**src/rtl/tap_host_pkg.sv**
```systemverilog
// Shared TAP host definitions: frame widths and host FSM states.
// Used by the host driver and the target-side decoder/encoder.
package tap_host_pkg;

  localparam int TAP_DATA_WIDTH   = 8;
  localparam int TAP_RESULT_WIDTH = 10;

  typedef enum logic [2:0] {
    IDLE    = 3'd0,
    CAPTURE = 3'd1,
    SHIFT   = 3'd2,
    UPDATE  = 3'd3,
    RESPOND = 3'd4
  } tap_host_state_t;

  function automatic int max_int(int a, int b);
    return (a > b) ? a : b;
  endfunction

endpackage

```
**src/rtl/tck_phase_gen.sv**
```systemverilog
// TAP clock generator: tck = clk/2, held low for one clk after reset.
// tck_fall is high while the next clk edge drives tck low.
module tck_phase_gen (
  input  logic clk,
  input  logic reset,
  output logic tck,
  output logic tck_fall
);

  logic run;

  // Start toggling one clk after reset so ready cannot rise on edge 1
  always_ff @(posedge clk or posedge reset) begin
    if (reset) begin
      run <= 1'b0;
      tck <= 1'b0;
    end else begin
      run <= 1'b1;
      if (run) tck <= ~tck;
    end
  end

  assign tck_fall = tck;

endmodule

```
**src/rtl/tap_host_driver.sv**
```systemverilog
// TAP host driver: runs CAPTURE/SHIFT/UPDATE data-register frames
// for write and read commands, returning read results on rsp.
module tap_host_driver
  import tap_host_pkg::*;
#(
  parameter int DATA_WIDTH   = TAP_DATA_WIDTH,
  parameter int RESULT_WIDTH = TAP_RESULT_WIDTH
) (
  input  logic                    clk,
  input  logic                    reset,
  input  logic                    cmd_valid,
  output logic                    cmd_ready,
  input  logic                    cmd_read,
  input  logic [DATA_WIDTH-1:0]   cmd_data,
  output logic                    tck,
  output logic                    tdi,
  input  logic                    tdo,
  output logic                    ir_is_user,
  output logic                    capture_dr,
  output logic                    shift_dr,
  output logic                    update_dr,
  output logic                    rsp_valid,
  output logic [RESULT_WIDTH-1:0] rsp_data
);

  localparam int MAXW = max_int(DATA_WIDTH, RESULT_WIDTH);
  localparam int CW   = (MAXW > 1) ? $clog2(MAXW) : 1;

  localparam logic [CW-1:0] W_LAST = CW'(DATA_WIDTH - 1);
  localparam logic [CW-1:0] R_LAST = CW'(RESULT_WIDTH - 1);

  tap_host_state_t         state;
  logic                    rd_q;
  logic [DATA_WIDTH-1:0]   dsr;
  logic [RESULT_WIDTH-1:0] rsr;
  logic [CW-1:0]           cnt;
  logic                    tck_fall;
  logic                    at_last;

  tck_phase_gen u_phase (
    .clk      (clk),
    .reset    (reset),
    .tck      (tck),
    .tck_fall (tck_fall)
  );

  assign cmd_ready = (state == IDLE) && tck_fall;
  assign at_last   = (cnt == (rd_q ? R_LAST : W_LAST));

  // Frame sequencer; TAP-visible outputs move only on tck-low edges
  always_ff @(posedge clk or posedge reset) begin
    if (reset) begin
      state      <= IDLE;
      rd_q       <= 1'b0;
      dsr        <= '0;
      rsr        <= '0;
      cnt        <= '0;
      tdi        <= 1'b0;
      ir_is_user <= 1'b0;
      capture_dr <= 1'b0;
      shift_dr   <= 1'b0;
      update_dr  <= 1'b0;
      rsp_valid  <= 1'b0;
      rsp_data   <= '0;
    end else begin
      ir_is_user <= 1'b1;
      rsp_valid  <= 1'b0;
      if (state == RESPOND) begin
        rsp_valid <= 1'b1;
        rsp_data  <= rsr;
        state     <= IDLE;
      end else if (tck_fall) begin
        unique case (state)
          IDLE: begin
            if (cmd_valid) begin
              rd_q       <= cmd_read;
              dsr        <= cmd_read ? '0 : cmd_data;
              capture_dr <= 1'b1;
              tdi        <= 1'b0;
              state      <= CAPTURE;
            end
          end
          CAPTURE: begin
            capture_dr <= 1'b0;
            shift_dr   <= 1'b1;
            cnt        <= '0;
            tdi        <= dsr[0];
            dsr        <= dsr >> 1;
            state      <= SHIFT;
          end
          SHIFT: begin
            if (rd_q) rsr <= {tdo, rsr[RESULT_WIDTH-1:1]};
            if (at_last) begin
              shift_dr  <= 1'b0;
              update_dr <= 1'b1;
              tdi       <= 1'b0;
              cnt       <= '0;
              state     <= UPDATE;
            end else begin
              cnt <= cnt + 1'b1;
              tdi <= dsr[0];
              dsr <= dsr >> 1;
            end
          end
          UPDATE: begin
            update_dr <= 1'b0;
            state     <= rd_q ? RESPOND : IDLE;
          end
          default: state <= IDLE;
        endcase
      end
    end
  end

endmodule

```
**config.mk**
```make
export PLATFORM = ihp-sg13g2
export DESIGN_NAME = tap_host_driver
export DESIGN_NICKNAME = d
export VERILOG_FILES = /design/src/rtl/tap_host_pkg.sv /design/src/rtl/tck_phase_gen.sv /design/src/rtl/tap_host_driver.sv
export SDC_FILE = /design/constraint.sdc
export NUM_CORES = 1
export LEC_CHECK = 0
export BUFFER_PORTS_ARGS = -buffer_cell sg13g2_buf_1
export CAP_MARGIN = 20
export CORE_MARGIN = 20
export CORE_UTILIZATION = 35
export CTS_CLUSTER_DIAMETER = 150
export CTS_CLUSTER_SIZE = 4
export DETAILED_ROUTE_END_ITERATION = 8
export PLACE_DENSITY_LB_ADDON = 0.25
export SETUP_SLACK_MARGIN = 0.5
export SLEW_MARGIN = 20
export SYNTH_ARGS = -nofsm -noshare
export SYNTH_HDL_FRONTEND = slang
export SYNTH_SLANG_ARGS = --single-unit
```
**constraint.sdc**
```tcl
create_clock -name clk -period 3.85 [get_ports clk]
set_clock_uncertainty 0.1 [all_clocks]
set_input_delay 0.77 -clock clk [delete_from_list [all_inputs] [get_ports clk]]
set_output_delay 0.77 -clock clk [all_outputs]
set_load 0.005 [all_outputs]
```
==> results of run 1 <==
-- power groups by stage --
stage          logic (W)  registers, W  clock network, W
4_1_cts         0.000345      0.000844          0.000197
6_report        0.000341      0.000840          0.000189
5_1_grt         0.000382      0.000853          0.000217
3_3_place_gp    0.000342      0.000853                 0
2_1_floorplan   0.000296      0.000830                 0
3_5_place_dp    0.000345      0.000851                 0
-- flip-flops by register name, indices dropped and copies added, names as in the netlist --
name / count
rsp_data: 10
rsr: 10
dsr: 8
cnt: 4
state: 3
capture_dr: 1
rd_q: 1
rsp_valid: 1
shift_dr: 1
tdi: 1
u_phase.run: 1
u_phase.tck: 1
update_dr: 1
-- per-layer routing --
layer	vias up	wire length, um
Metal5	-	0
Metal1	730	-
Metal3	10	2780
Metal2	541	2630
Metal4	0	53
-- metrics by stage --
stage          setup WS (ns)  cells
6_report                2.01    226
5_1_grt                 1.90    226
4_1_cts                 1.96    226
3_5_place_dp            2.01    212
3_3_place_gp            2.03    212
2_1_floorplan           2.02    175
-- final timing paths --
kind | startpoint | endpoint | slack (ns) | cells past startpoint
worst max-delay path | u_phase.tck | cmd_ready | 2.01 | 3
worst min-delay path | u_phase.run | u_phase.tck | 0.17 | 1
worst max register to register | u_phase.tck | rsr[9] | 2.33 | 6
worst min register to register | u_phase.run | u_phase.tck | 0.17 | 1
max in group asynchronous | reset | dsr[1] | 2.26 | 5
min in group asynchronous | reset | rsp_data[0] | 0.73 | 2
-- cells in the final DEF (no fill, tap or decap), drive strengths merged, types with 2 or more instances in the layout --
master | netlist | final
a21oi | 10 | 10
dfrbpq | 43 | 43
nor3 | 6 | 6
mux2 | 30 | 30
o21ai | 15 | 15
nand2b | 10 | 10
nor2b | 3 | 3
buf | 6 | 52
xor2 | 2 | 2
a22oi | 4 | 4
a21o | 3 | 3
nand2 | 16 | 16
nor2 | 6 | 6
nand3 | 2 | 2
inv | 11 | 16
and2 | 4 | 4
-- worst max-delay path, cell delays in order, from the launching register on --
cell             delay, ns
sg13g2_dfrbpq_1       0.28
sg13g2_nor2b_2        0.25
sg13g2_and2_1         0.14
sg13g2_buf_1          0.08
-- kinds of logic (layout without fill, tap and decap cells) --
kind of cell,count (synthesis),in the layout,share of synthesized area
AO/OA/AOI/OAI,32,32,0.0864
XOR/XNOR,2,2,0.00800
buffers and inverters,17,68,0.0455
flip-flops,43,43,0.580
multiplexers,30,30,0.154
other,1,1,0.00200
AND/OR/NAND/NOR,50,50,0.123
-- cell type report --
type,instances,area [um^2]
fillers,612,5960
flip-flops and latches,43,2110
multi-input cells,114,1350
repair buffers,43,312
clock buffers,9,131
inverters,11,61.7
clock inverters,5,27.2
tie cells,1,7.26
==> run summary, run 1 <==
The post-CTS resize count came out at 0. The maximum number of pins on one net before global-route repair came out at 9. The post-CTS setup-driven buffer insertion count is 0. The worst setup path category is register to output pin. The well tap count came out at 0. The area overhead of the layout relative to synthesis is 10.1%. The sequential share of the synthesized area is 0.580. The vertical die dimension came out at roughly 140 um. The instance area after placement is around 0.0038 mm^2.

The most used flip-flop cell after synthesis is sg13g2_dfrbpq_1. The via total after detailed routing is about 1300. The number of slew-limit violations in the final report is 0.

The maximum clock frequency came out at between 500 and 600 MHz. The placer congestion estimate is slightly above 0.5. The initial DRC count came out at 24. The antenna cell count came out at 0.

Across every metal layer, demand over resource in global routing totals 0.0416. The number of global-route vias before repair was between 1000 and 1500. For this run, global-route usage on Metal2 was measured as 0.0943. The part of the total power dissipated in combinational logic is 0.249. The clock net in this run drives a total of between 40 and 50 sinks. The count of buffers added on input and output ports is 30.

TritonCTS built the clock tree. The Metal3 track demand over resource in global routing is 0.0743. The utilization after layout is 0.402.

The length of the first detailed-routing pass in iterations came out at 4. The worst ir drop on vdd came out at 2.64 mV. In the synthesized netlist, the number of instances is 175.

The clock passes through at most 2 buffers. The clock tree synthesis step divided the H-tree into 3 levels. Global routing finished with a remaining overflow of 0. At the pin with the least slew margin, the transition time is about 0.27 ns. The core footprint came out at around 0.010 mm^2. The mean cell area of the mapped netlist is approximately 21 um^2. The half-perimeter wire length of the detailed placement result is ~4.2 mm. STA classifies the critical path endpoint as an output pin. The warning count from the yosys run is 1. Setup violations remaining at the end of the flow were counted as 0. The worst setup path is launched from a register. The number of placed I/O pins came out at 31. The total die area came out at ~0.020 mm^2. In the final layout, the share of cells above drive strength 1 is 0.115. The relative contribution of the clock network to total power is 0.138.

In this run the static leakage power is 389 nW. The mean routed wirelength per cell is between 20 and 25 um. Clock-pin slew was measured on the worst setup and hold paths at 0.05 ns.

Summing internal, switching and leakage power gives ~0.0014 W. Headroom to the max-slew limit came out at 0.894. Ranked by total cell area, the synthesized netlist is headed by sg13g2_dfrbpq_1 (58%), sg13g2_mux2_1 (10%), sg13g2_mux2_2 (4.9%). The net count after synthesis came out at roughly 190. The share of synthesized area in the top cell type comes to 0.580.

The dominant cell by count in the synthesized netlist is sg13g2_dfrbpq_1. The remaining antenna violation count after routing came out at 0. Buffers inserted during clock tree synthesis total 9. In the finished design, the share of the clock period the worst path needs comes to 0.478. The internal power of the cells totals 0.00104 W. For this configuration, the core starts out at a cell density of 0.365. The number of register bits inferred by synthesis is 43. Ranked by instance count, the synthesized netlist is headed by sg13g2_dfrbpq_1 (43), sg13g2_mux2_1 (21), sg13g2_o21ai_1 (15). The routed design could run at a clock period as short as 1.84 ns. The netlist area before placement came out at 0.00363 mm^2.

The root buffer cell chosen for the clock tree is sg13g2_buf_4. The summed negative setup slack over all endpoints came out at 0 ns. After detailed routing, the number of vias per cell comes to 5.67. The switching power of the nets is roughly 0.00033 W. The final number of hold-violating endpoints came out at 0. The flow ran to the end, and the final reports show no timing, DRC or antenna violations. The wire length reported by the detailed router is approximately 5.5 mm. The fraction of Metal4 tracks used by global routing is 0.

The latest clock arrival within the worst-skew pair came out at 0.23 ns. The tightest min-delay check is of the register to register type. The layer flagged by global routing as most heavily used is Metal2. The final design area excluding fillers came out at roughly 0.0040 mm^2. The cts-stage hold buffer count came out at 0. The width of the die came out at between 100 and 150 um.

The initialized floorplan defines 26 standard-cell rows. In the final design database the tool counted about 240 nets. The relative contribution of sequential cells to total power is 0.613. Across the run, the number of max-cap violations was 0. The number of max-fanout violations in the final report was 0. The number of antenna violations at the first check in global routing came to 0. The cell taking the most area after synthesis is sg13g2_dfrbpq_1.

The areal power density over the cells is between 300 and 400 mW/mm^2. The data arrival time of the worst path came out at a little under 1 ns. The maximum fanout along the worst path is 8. Of the total power, the share spent switching nets is 0.241. Setup repair after global routing left no endpoint under its margin. The first-pass GRT wire length is roughly 9.0 mm.

The detailed-route DRC error count came out at 0. The data required time at the worst endpoint came out at about 3 ns. Hold is met by ~0.17 ns.

In this run, distinct cell masters in the synthesized netlist total 29.
Power figures use the tool's default switching activity.
==> run 2: changes to the inputs <==
--- a/config.mk
+++ b/config.mk
@@ -5,6 +5,7 @@
 export SDC_FILE = /design/constraint.sdc
 export NUM_CORES = 1
 export LEC_CHECK = 0
+export ABC_AREA = 1
 export BUFFER_PORTS_ARGS = -buffer_cell sg13g2_buf_1
 export CAP_MARGIN = 20
 export CORE_MARGIN = 20
==> constraint.sdc (replaced) <==
create_clock -name clk -period 1.9 [get_ports clk]
set_clock_uncertainty 0.1 [all_clocks]
set_input_delay 0.38 -clock clk [delete_from_list [all_inputs] [get_ports clk]]
set_output_delay 0.38 -clock clk [all_outputs]
set_load 0.005 [all_outputs]
==> run 2 against run 1 <==
Net effect: via count rose by 21%; sequential power rose by 110%; clock power rose by 100%; combinational power rose by 130%; first-iteration DRC count rose to 3.8 times the previous value; synthesized cell count rose by 34%; register-to-register slack got worse by 1.7 ns; die area rose by 1.1%; global-route usage barely moved; core utilization rose by 1.4 points; critical path depth rose by 4; critical endpoint is now rsp_data[6].
==> run summary, run 2 <==
The flow ran to the end, and the final reports show no timing, DRC or antenna violations. The number of slew-limit violations in the final report came out at 0. Of the cells placed in the final design, the portion with a size suffix greater than 1 is 0.103. TritonCTS built the clock tree. The number of register bits inferred by synthesis came out at 43. The data arrival time of the worst path came out at 1.29 ns. The maximum clock frequency is between 700 and 800 MHz. By count the netlist is led by sg13g2_nand2_1 (66), sg13g2_dfrbpq_1 (43), sg13g2_nand3_1 (27).

The floorplan has 26 rows. The average instance in the mapped netlist occupies 15.7 um^2. The hold path startpoint is u_phase.run.

The first routing iteration left 90 violations. The clock sink count came out at 43. Counting every instance in the synthesized netlist gives ~240. For this run the aggregate overflow at the end of global routing stands at 0. The number of antenna violations at the first check in global routing is 0. The fraction of synthesized cell area taken by the top area cell type is 0.571. The worst ir drop on vdd came out at between 5 and 6 mV. The summed negative setup slack over all endpoints came out at 0 ns. The actual transition at the worst max-transition pin came out at between 0.2 and 0.25 ns. The number of global-route vias before repair is about 1600. The maximum number of pins on one net before global-route repair came out at 9.

Setup repair after global routing could not meet its margin everywhere. The library cell used as clock root buffer is sg13g2_buf_4. Using the TritonRoute via totals, the vias-per-cell ratio works out to about 5.3. STA classifies the critical path startpoint as a register.

The clock-pin slew on the worst setup and hold paths is roughly 0.040 ns. The warning count from the yosys run is 1. In this run, CTS created clock tree buffers numbering 9. The count of distinct cell types in the synthesized netlist is 23. In the finished design, the share of the clock period the worst path needs comes to 0.677. The final net count came out at between 300 and 400. The cts-stage hold buffer count came out at 0. The worst register-to-register path begins at state[2]. The clock tree synthesis step divided the H-tree into 3 levels. The worst setup path category is register to register. The most frequently used flop master after synthesis is sg13g2_dfrbpq_1.

The min-delay analysis places its worst path in the category register to register. The length of the first detailed-routing pass in iterations is 4. Detailed routing placed a total of 2.92 mm of wire on Metal3. The dominant cell by count in the synthesized netlist is sg13g2_nand2_1. The tightest slew margin relative to the limit is 0.905. Measured along the y axis, the die boundary spans ~140 um. The wire length reported by the detailed router is 5.91 mm. In this run the worst setup path begins at state[2]. The cell taking the most area after synthesis is sg13g2_dfrbpq_1. The max-capacitance violation count is 0.

The netlist area before placement is between 0.003 and 0.004 mm^2. The area overhead of the layout relative to synthesis came out at 13.2%. The width of the die came out at 143 um. The antenna cell count is 0. The sequential share of the synthesized area is 0.571.

The kind of capture point of the worst setup path is a register. The post-route Metal2 wirelength is approximately 3.0 mm. For this run, the total global-route usage over all layers was measured as 0.0416. The via total after detailed routing came out at 1547. The maximum clock insertion buffer count came out at 2. The data required time at the worst endpoint came out at approximately 1.9 ns.

The leakage power total is 379 nW. The smallest clock period supported by the final layout is computed as roughly 1.3 ns. The final count of negative-setup-slack endpoints is 0. The net count after synthesis is roughly 250. Dividing the detail-routed wire length by the instance count gives roughly 20 um. The first-pass GRT wire length came out at 9.21 mm. The utilization after layout came out at 0.415. The latest clock arrival within the worst-skew pair is around 0.23 ns. The number of max-fanout violations in the final report came to 0.

The congestion estimate from routability-driven global placement came to 0.516. The total die area is between 0.02 and 0.025 mm^2. The half-perimeter wire length of the detailed placement result came out at 4.54 mm. Leaving out fill and tap cells, the most frequent cell in the layout is sg13g2_nand2_1. For this design the top-level I/O count stands at 31. The maximum fanout along the worst path is 8.

In the layout the commonest cells are sg13g2_nand2_1 (66), sg13g2_buf_1 (46), sg13g2_dfrbpq_1 (42). The initial standard-cell utilization of the core came out at 0.367. The detailed-route DRC error count is 0. The largest registers in the layout are rsp_data: 10 flops, rsr: 10 flops, dsr: 8 flops. The final number of hold-violating endpoints is 0. The well tap count is 0.

The Metal4 wire length came out at roughly 13 um. The remaining antenna violation count after routing came out at 0. The areal power density over the cells came out at 709 mW/mm^2. The quantity of I/O buffers inserted on ports came out at 30. The setup slack on the worst flop-to-flop path came out at a little over 0.6 ns. The region available for standard cell placement spans 0.0100 mm^2. Yosys attributes the largest share of cell area to sg13g2_dfrbpq_1 (57%), sg13g2_nand2_1 (13%), sg13g2_nand3_1 (6.6%).
[run 2: area by class of cell]
| cell class | count | area, um^2 |
|---|---|---|
| tie | 1 | 7.26 |
| clock buffer | 9 | 131 |
| sequential | 43 | 2110 |
| timing repair buffer | 49 | 367 |
| fill | 646 | 5880 |
| inverter | 21 | 123 |
| clock inverter | 5 | 27.2 |
| multi-input combinational | 164 | 1410 |
[run 2: cells by family after synthesis]
kind of cell	after synthesis	synth area share
buf+inv	27	0.0472
flops	43	0.571
mux	1	0.00492
xor+xnor	3	0.0118
simple gates	133	0.296
compound gates	27	0.0664
other cells	1	0.00197
[run 2: final timing paths]
check                         endpoint  depth (start not counted)
setup / recovery           rsp_data[6]                          7
hold / removal             u_phase.tck                          1
setup reg to reg           rsp_data[6]                          7
hold reg to reg            u_phase.tck                          1
max in group asynchronous       dsr[0]                          4
min in group asynchronous       rsr[8]                          2
[run 2: per-layer routing]
layer | GRT usage | part of all wire
Metal2 | 0.0900 | 0.50
Metal3 | 0.0774 | 0.49
Metal4 | 0 | 0.0022
Metal5 | 0 | 0
[run 2: timing repair]
item | 4_1_cts | 5_1_grt
setup endpoints to repair | 1 | 12
gates resized for setup | 1 | 2
setup buffers | 0 | 3
[run 2: per-stage QoR]
step | total power (W) | setup slack [ns] | hold WS, ns | area, um^2 | instances
2_1_floorplan | 0.00232 | 0.819 | 0.156 | 3690 | 235
3_3_place_gp | 0.00259 | 0.525 | 0.153 | 3970 | 275
3_5_place_dp | 0.00259 | 0.530 | 0.157 | 3970 | 275
4_1_cts | 0.00298 | 0.529 | 0.170 | 4130 | 289
5_1_grt | 0.00315 | 0.495 | 0.196 | 4170 | 292
6_report | 0.00296 | 0.614 | 0.169 | 4170 | 292
[run 2: power breakdown]
group	internal, W	switching, W	total [W]
combinational	0.000308	0.000468	0.000776
clock	0.000182	0.000201	0.000383
sequential	0.00165	0.000147	0.00180
[run 2: worst max-delay path, stage by stage (launching register included)]
cell             delay (ns)
sg13g2_dfrbpq_1        0.27
sg13g2_inv_1           0.08
sg13g2_nor3_1          0.13
sg13g2_buf_2           0.15
sg13g2_buf_1           0.14
sg13g2_buf_1           0.16
sg13g2_nor2_1          0.05
sg13g2_a21oi_1         0.07
==> run 3: changes to the inputs <==
==> constraint.sdc (replaced) <==
create_clock -name clk -period 1.05 [get_ports clk]
set_clock_uncertainty 0.1 [all_clocks]
set_input_delay 0.21 -clock clk [delete_from_list [all_inputs] [get_ports clk]]
set_output_delay 0.21 -clock clk [all_outputs]
set_load 0.005 [all_outputs]
==> run 3 against run 2 <==
Net effect: the flow now finishes with violations (negative setup slack); cell area increased by 26%; cell count is 21% higher; register-to-register slack got worse by 0.63 ns; clock power is 90% higher; die area stayed put; sequential share of layout area decreased by 10 points; wire length is 24% higher; via count grew 20%; largest cell class unchanged; largest power group unchanged; highest routed layer unchanged.
==> run summary, run 3 (synthesized netlist as in run 2, its figures left out) <==
The first-pass GRT wire length is roughly 12 mm. After clock tree synthesis, the clock-pin slew on the worst setup and hold paths is ~0.05 ns. OpenSTA, run right after detailed placement, puts the worst setup slack at -0.0218 ns. The post-route Metal2 wirelength is roughly 4.4 mm.

The maximum number of pins on one net before global-route repair is 9. The setup slack on the worst flop-to-flop path came out at -0.02 ns. The floorplan step set the die height to 143 um. Using the TritonRoute via totals, the vias-per-cell ratio works out to roughly 5.3. Once detailed placement completed, the half-perimeter wirelength came to about 4.9 mm. The data arrival time of the worst path came out at 0.81 ns. The final number of hold-violating endpoints came out at 0.

In the layout the commonest cells are sg13g2_buf_1 (59), sg13g2_nand2_1 (39), sg13g2_nand2_2 (37). The mean routed wirelength per cell came out at about 21 um. The core region is roughly 0.010 mm^2. In this run the worst path has a maximum fanout of 4. The instance area after placement is 0.00421 mm^2.

The number of max-fanout violations in the final report is 0. The worst register-to-register path ends at dsr[2]. The antenna cell count came out at 0. Setup repair after global routing could not meet its margin everywhere. In this run the remaining antenna-violating nets after routing total 0. The portion of the clock cycle consumed by the worst path in the final layout came out at 1.07.

The worst ir drop on vdd came out at ~14 mV. The worst-case reg-to-reg path depth is 8. The final design area excluding fillers is roughly 0.0053 mm^2. The wire length reported by the detailed router came out at about 7.3 mm. The library cell used as clock root buffer is sg13g2_buf_4. The critical path is of the register to output pin type. The startpoint type of the worst setup path is a register. The latest clock arrival within the worst-skew pair came out at between 0.2 and 0.25 ns. The leakage power total is approximately 330 nW. The initialized floorplan defines 26 standard-cell rows. The largest single stage delay on the critical path is about 0.21 ns.

The final reports fail on negative setup slack. Counting I/O delays and the setup requirement, the final critical path takes ~1.1 ns. The depth of the worst hold-timing path is 3.

Across all layers, the routed design uses ~1900 vias. Walking the worst path, the cells encountered are nor4_2 -> buf_1 -> buf_2. The worst register-to-register path begins at state[1]. The global-route congestion overflow total came out at 0. Summed over all nets, wire length on Metal3 after detailed routing comes to around 2.8 mm. The run finished, with violations left.

The final net count is 360. The total die area is 0.0203 mm^2. The placed instance count is roughly 290. TritonCTS built the clock tree. In the global route stage, overall resource usage came out at 0.0524.

The number of antenna violations at the first check in global routing is 0. The non-filler instance count after layout came out at ~350. Compared with the post-synthesis result, the final layout area differs by 42.5%. In the final layout, the registers with the most flip-flops are rsp_data: 10 flops, rsr: 10 flops, dsr: 8 flops. The length of the first detailed-routing pass in iterations came out at 4.

The number of buffers created by CTS came out at 9. The well tap count is 0. In this design, the largest share of critical-path delay is due to flip-flops.

In the routed design, unresolved DRC markers number 0. The initial standard-cell utilization of the core came out at 0.367. The utilization after layout came out at 0.523. The quantity of I/O buffers inserted on ports is 30. The data required time at the worst endpoint came out at 0.74 ns. The maximum clock insertion buffer count is 2. The placer congestion estimate came out at approximately 0.46. The startpoint of the most critical setup path is state[1].

The slowest stage of the critical path is the sg13g2_dfrbpq_2 cell. The worst hold-check path type is input port to register. The clock sink count came out at 43. The maximum clock frequency is slightly below 900 MHz. The number of placed I/O pins is 31. The hold path startpoint is tdo. The number of hold buffers added after CTS was 0.

In the post-route analysis, the smallest setup slack over all paths is -0.0711 ns. For the pin with the worst max-slew slack, the measured transition is ~0.17 ns. Leaving out fill and tap cells, the most frequent cell in the layout is sg13g2_buf_1. STA classifies the critical path endpoint as an output pin. The tightest slew margin relative to the limit came out at 0.934. The share of cells above drive strength 1 is 0.389. The H-tree level count is 3. The tightest hold path in the finished design has a slack of between 0.04 and 0.05 ns. The tool flagged a number of max-cap violations equal to 0.

The number of slew-limit violations in the final report came out at 0. For hold timing, the worst endpoint is rsr[9]. The final count of negative-setup-slack endpoints came out at 14. The number of global-route vias before repair came out at between 1500 and 2000. The initial DRC count is 79. The Metal4 wire length came out at roughly 160 um.

The width of the die is 143 um. The areal power density over the cells is between 1000 and 1500 mW/mm^2. The combined buffer and inverter count along the critical path is 2.
[run 3: changes by cell type in the layout (fill, tap and decap cells not counted), sizes merged]
cell,previous run,this run
buf,58,118
[run 3: area by class of cell]
cell class                 count  area, um^2
clock buffer                  11         145
clock inverter                 5        27.2
fill                         594        4790
inverter                      21         142
multi-input combinational    164        1590
sequential                    43        2130
tie                            1        7.26
timing repair buffer         107        1210
[run 3: repair_timing]
| item | 4_1_cts | 5_1_grt |
|---|---|---|
| setup buffers | 33 | 16 |
| resized for setup | 68 | 36 |
| endpoints found under the setup margin | 75 | 60 |
| pin swaps | 18 | 24 |
[run 3: stage by stage]
stage	TNS [ns]	total power [W]
3_3_place_gp	0	0.00495
6_report	-0.207	0.00675
3_5_place_dp	-0.0472	0.00496
5_1_grt	-2.72	0.00716
2_1_floorplan	0	0.00423
4_1_cts	-0.218	0.00632
[run 3: worst max path at each step]
| stage | end | slack (ns) | cells after the start |
|---|---|---|---|
| after floorplan | shift_dr | 0.07 | 9 |
| after global placement | rd_q | 0.01 | 3 |
| after detailed placement | rsr[2] | -0.02 | 7 |
| after CTS | cmd_ready | -0.07 | 4 |
| after global routing | cmd_ready | -0.17 | 3 |
| final | cmd_ready | -0.07 | 3 |
[run 3: worst reg2reg max path, stage by stage, from the launching register on]
cell and delay (ns):
sg13g2_dfrbpq_2 0.21, sg13g2_buf_8 0.09, sg13g2_buf_8 0.07, sg13g2_a21oi_2 0.07, sg13g2_nor2b_2 0.15, sg13g2_nand2_2 0.09, sg13g2_buf_8 0.10, sg13g2_nand2_2 0.03
sg13g2_nand2_1 0.05
[run 3: routing by layer]
metal | GRT usage | part of all wire | vias to the layer above
Metal1 | - | - | 1013
Metal4 | 0 | 0.021 | 0
Metal3 | 0.0717 | 0.38 | 33
Metal2 | 0.147 | 0.60 | 816
Metal5 | 0 | 0 | -
[run 3: report_power, final]
| group | switching (W) | internal, W |
|---|---|---|
| Clock | 0.000377 | 0.000351 |
| Combinational | 0.00132 | 0.00146 |
| Sequential | 0.000223 | 0.00302 |
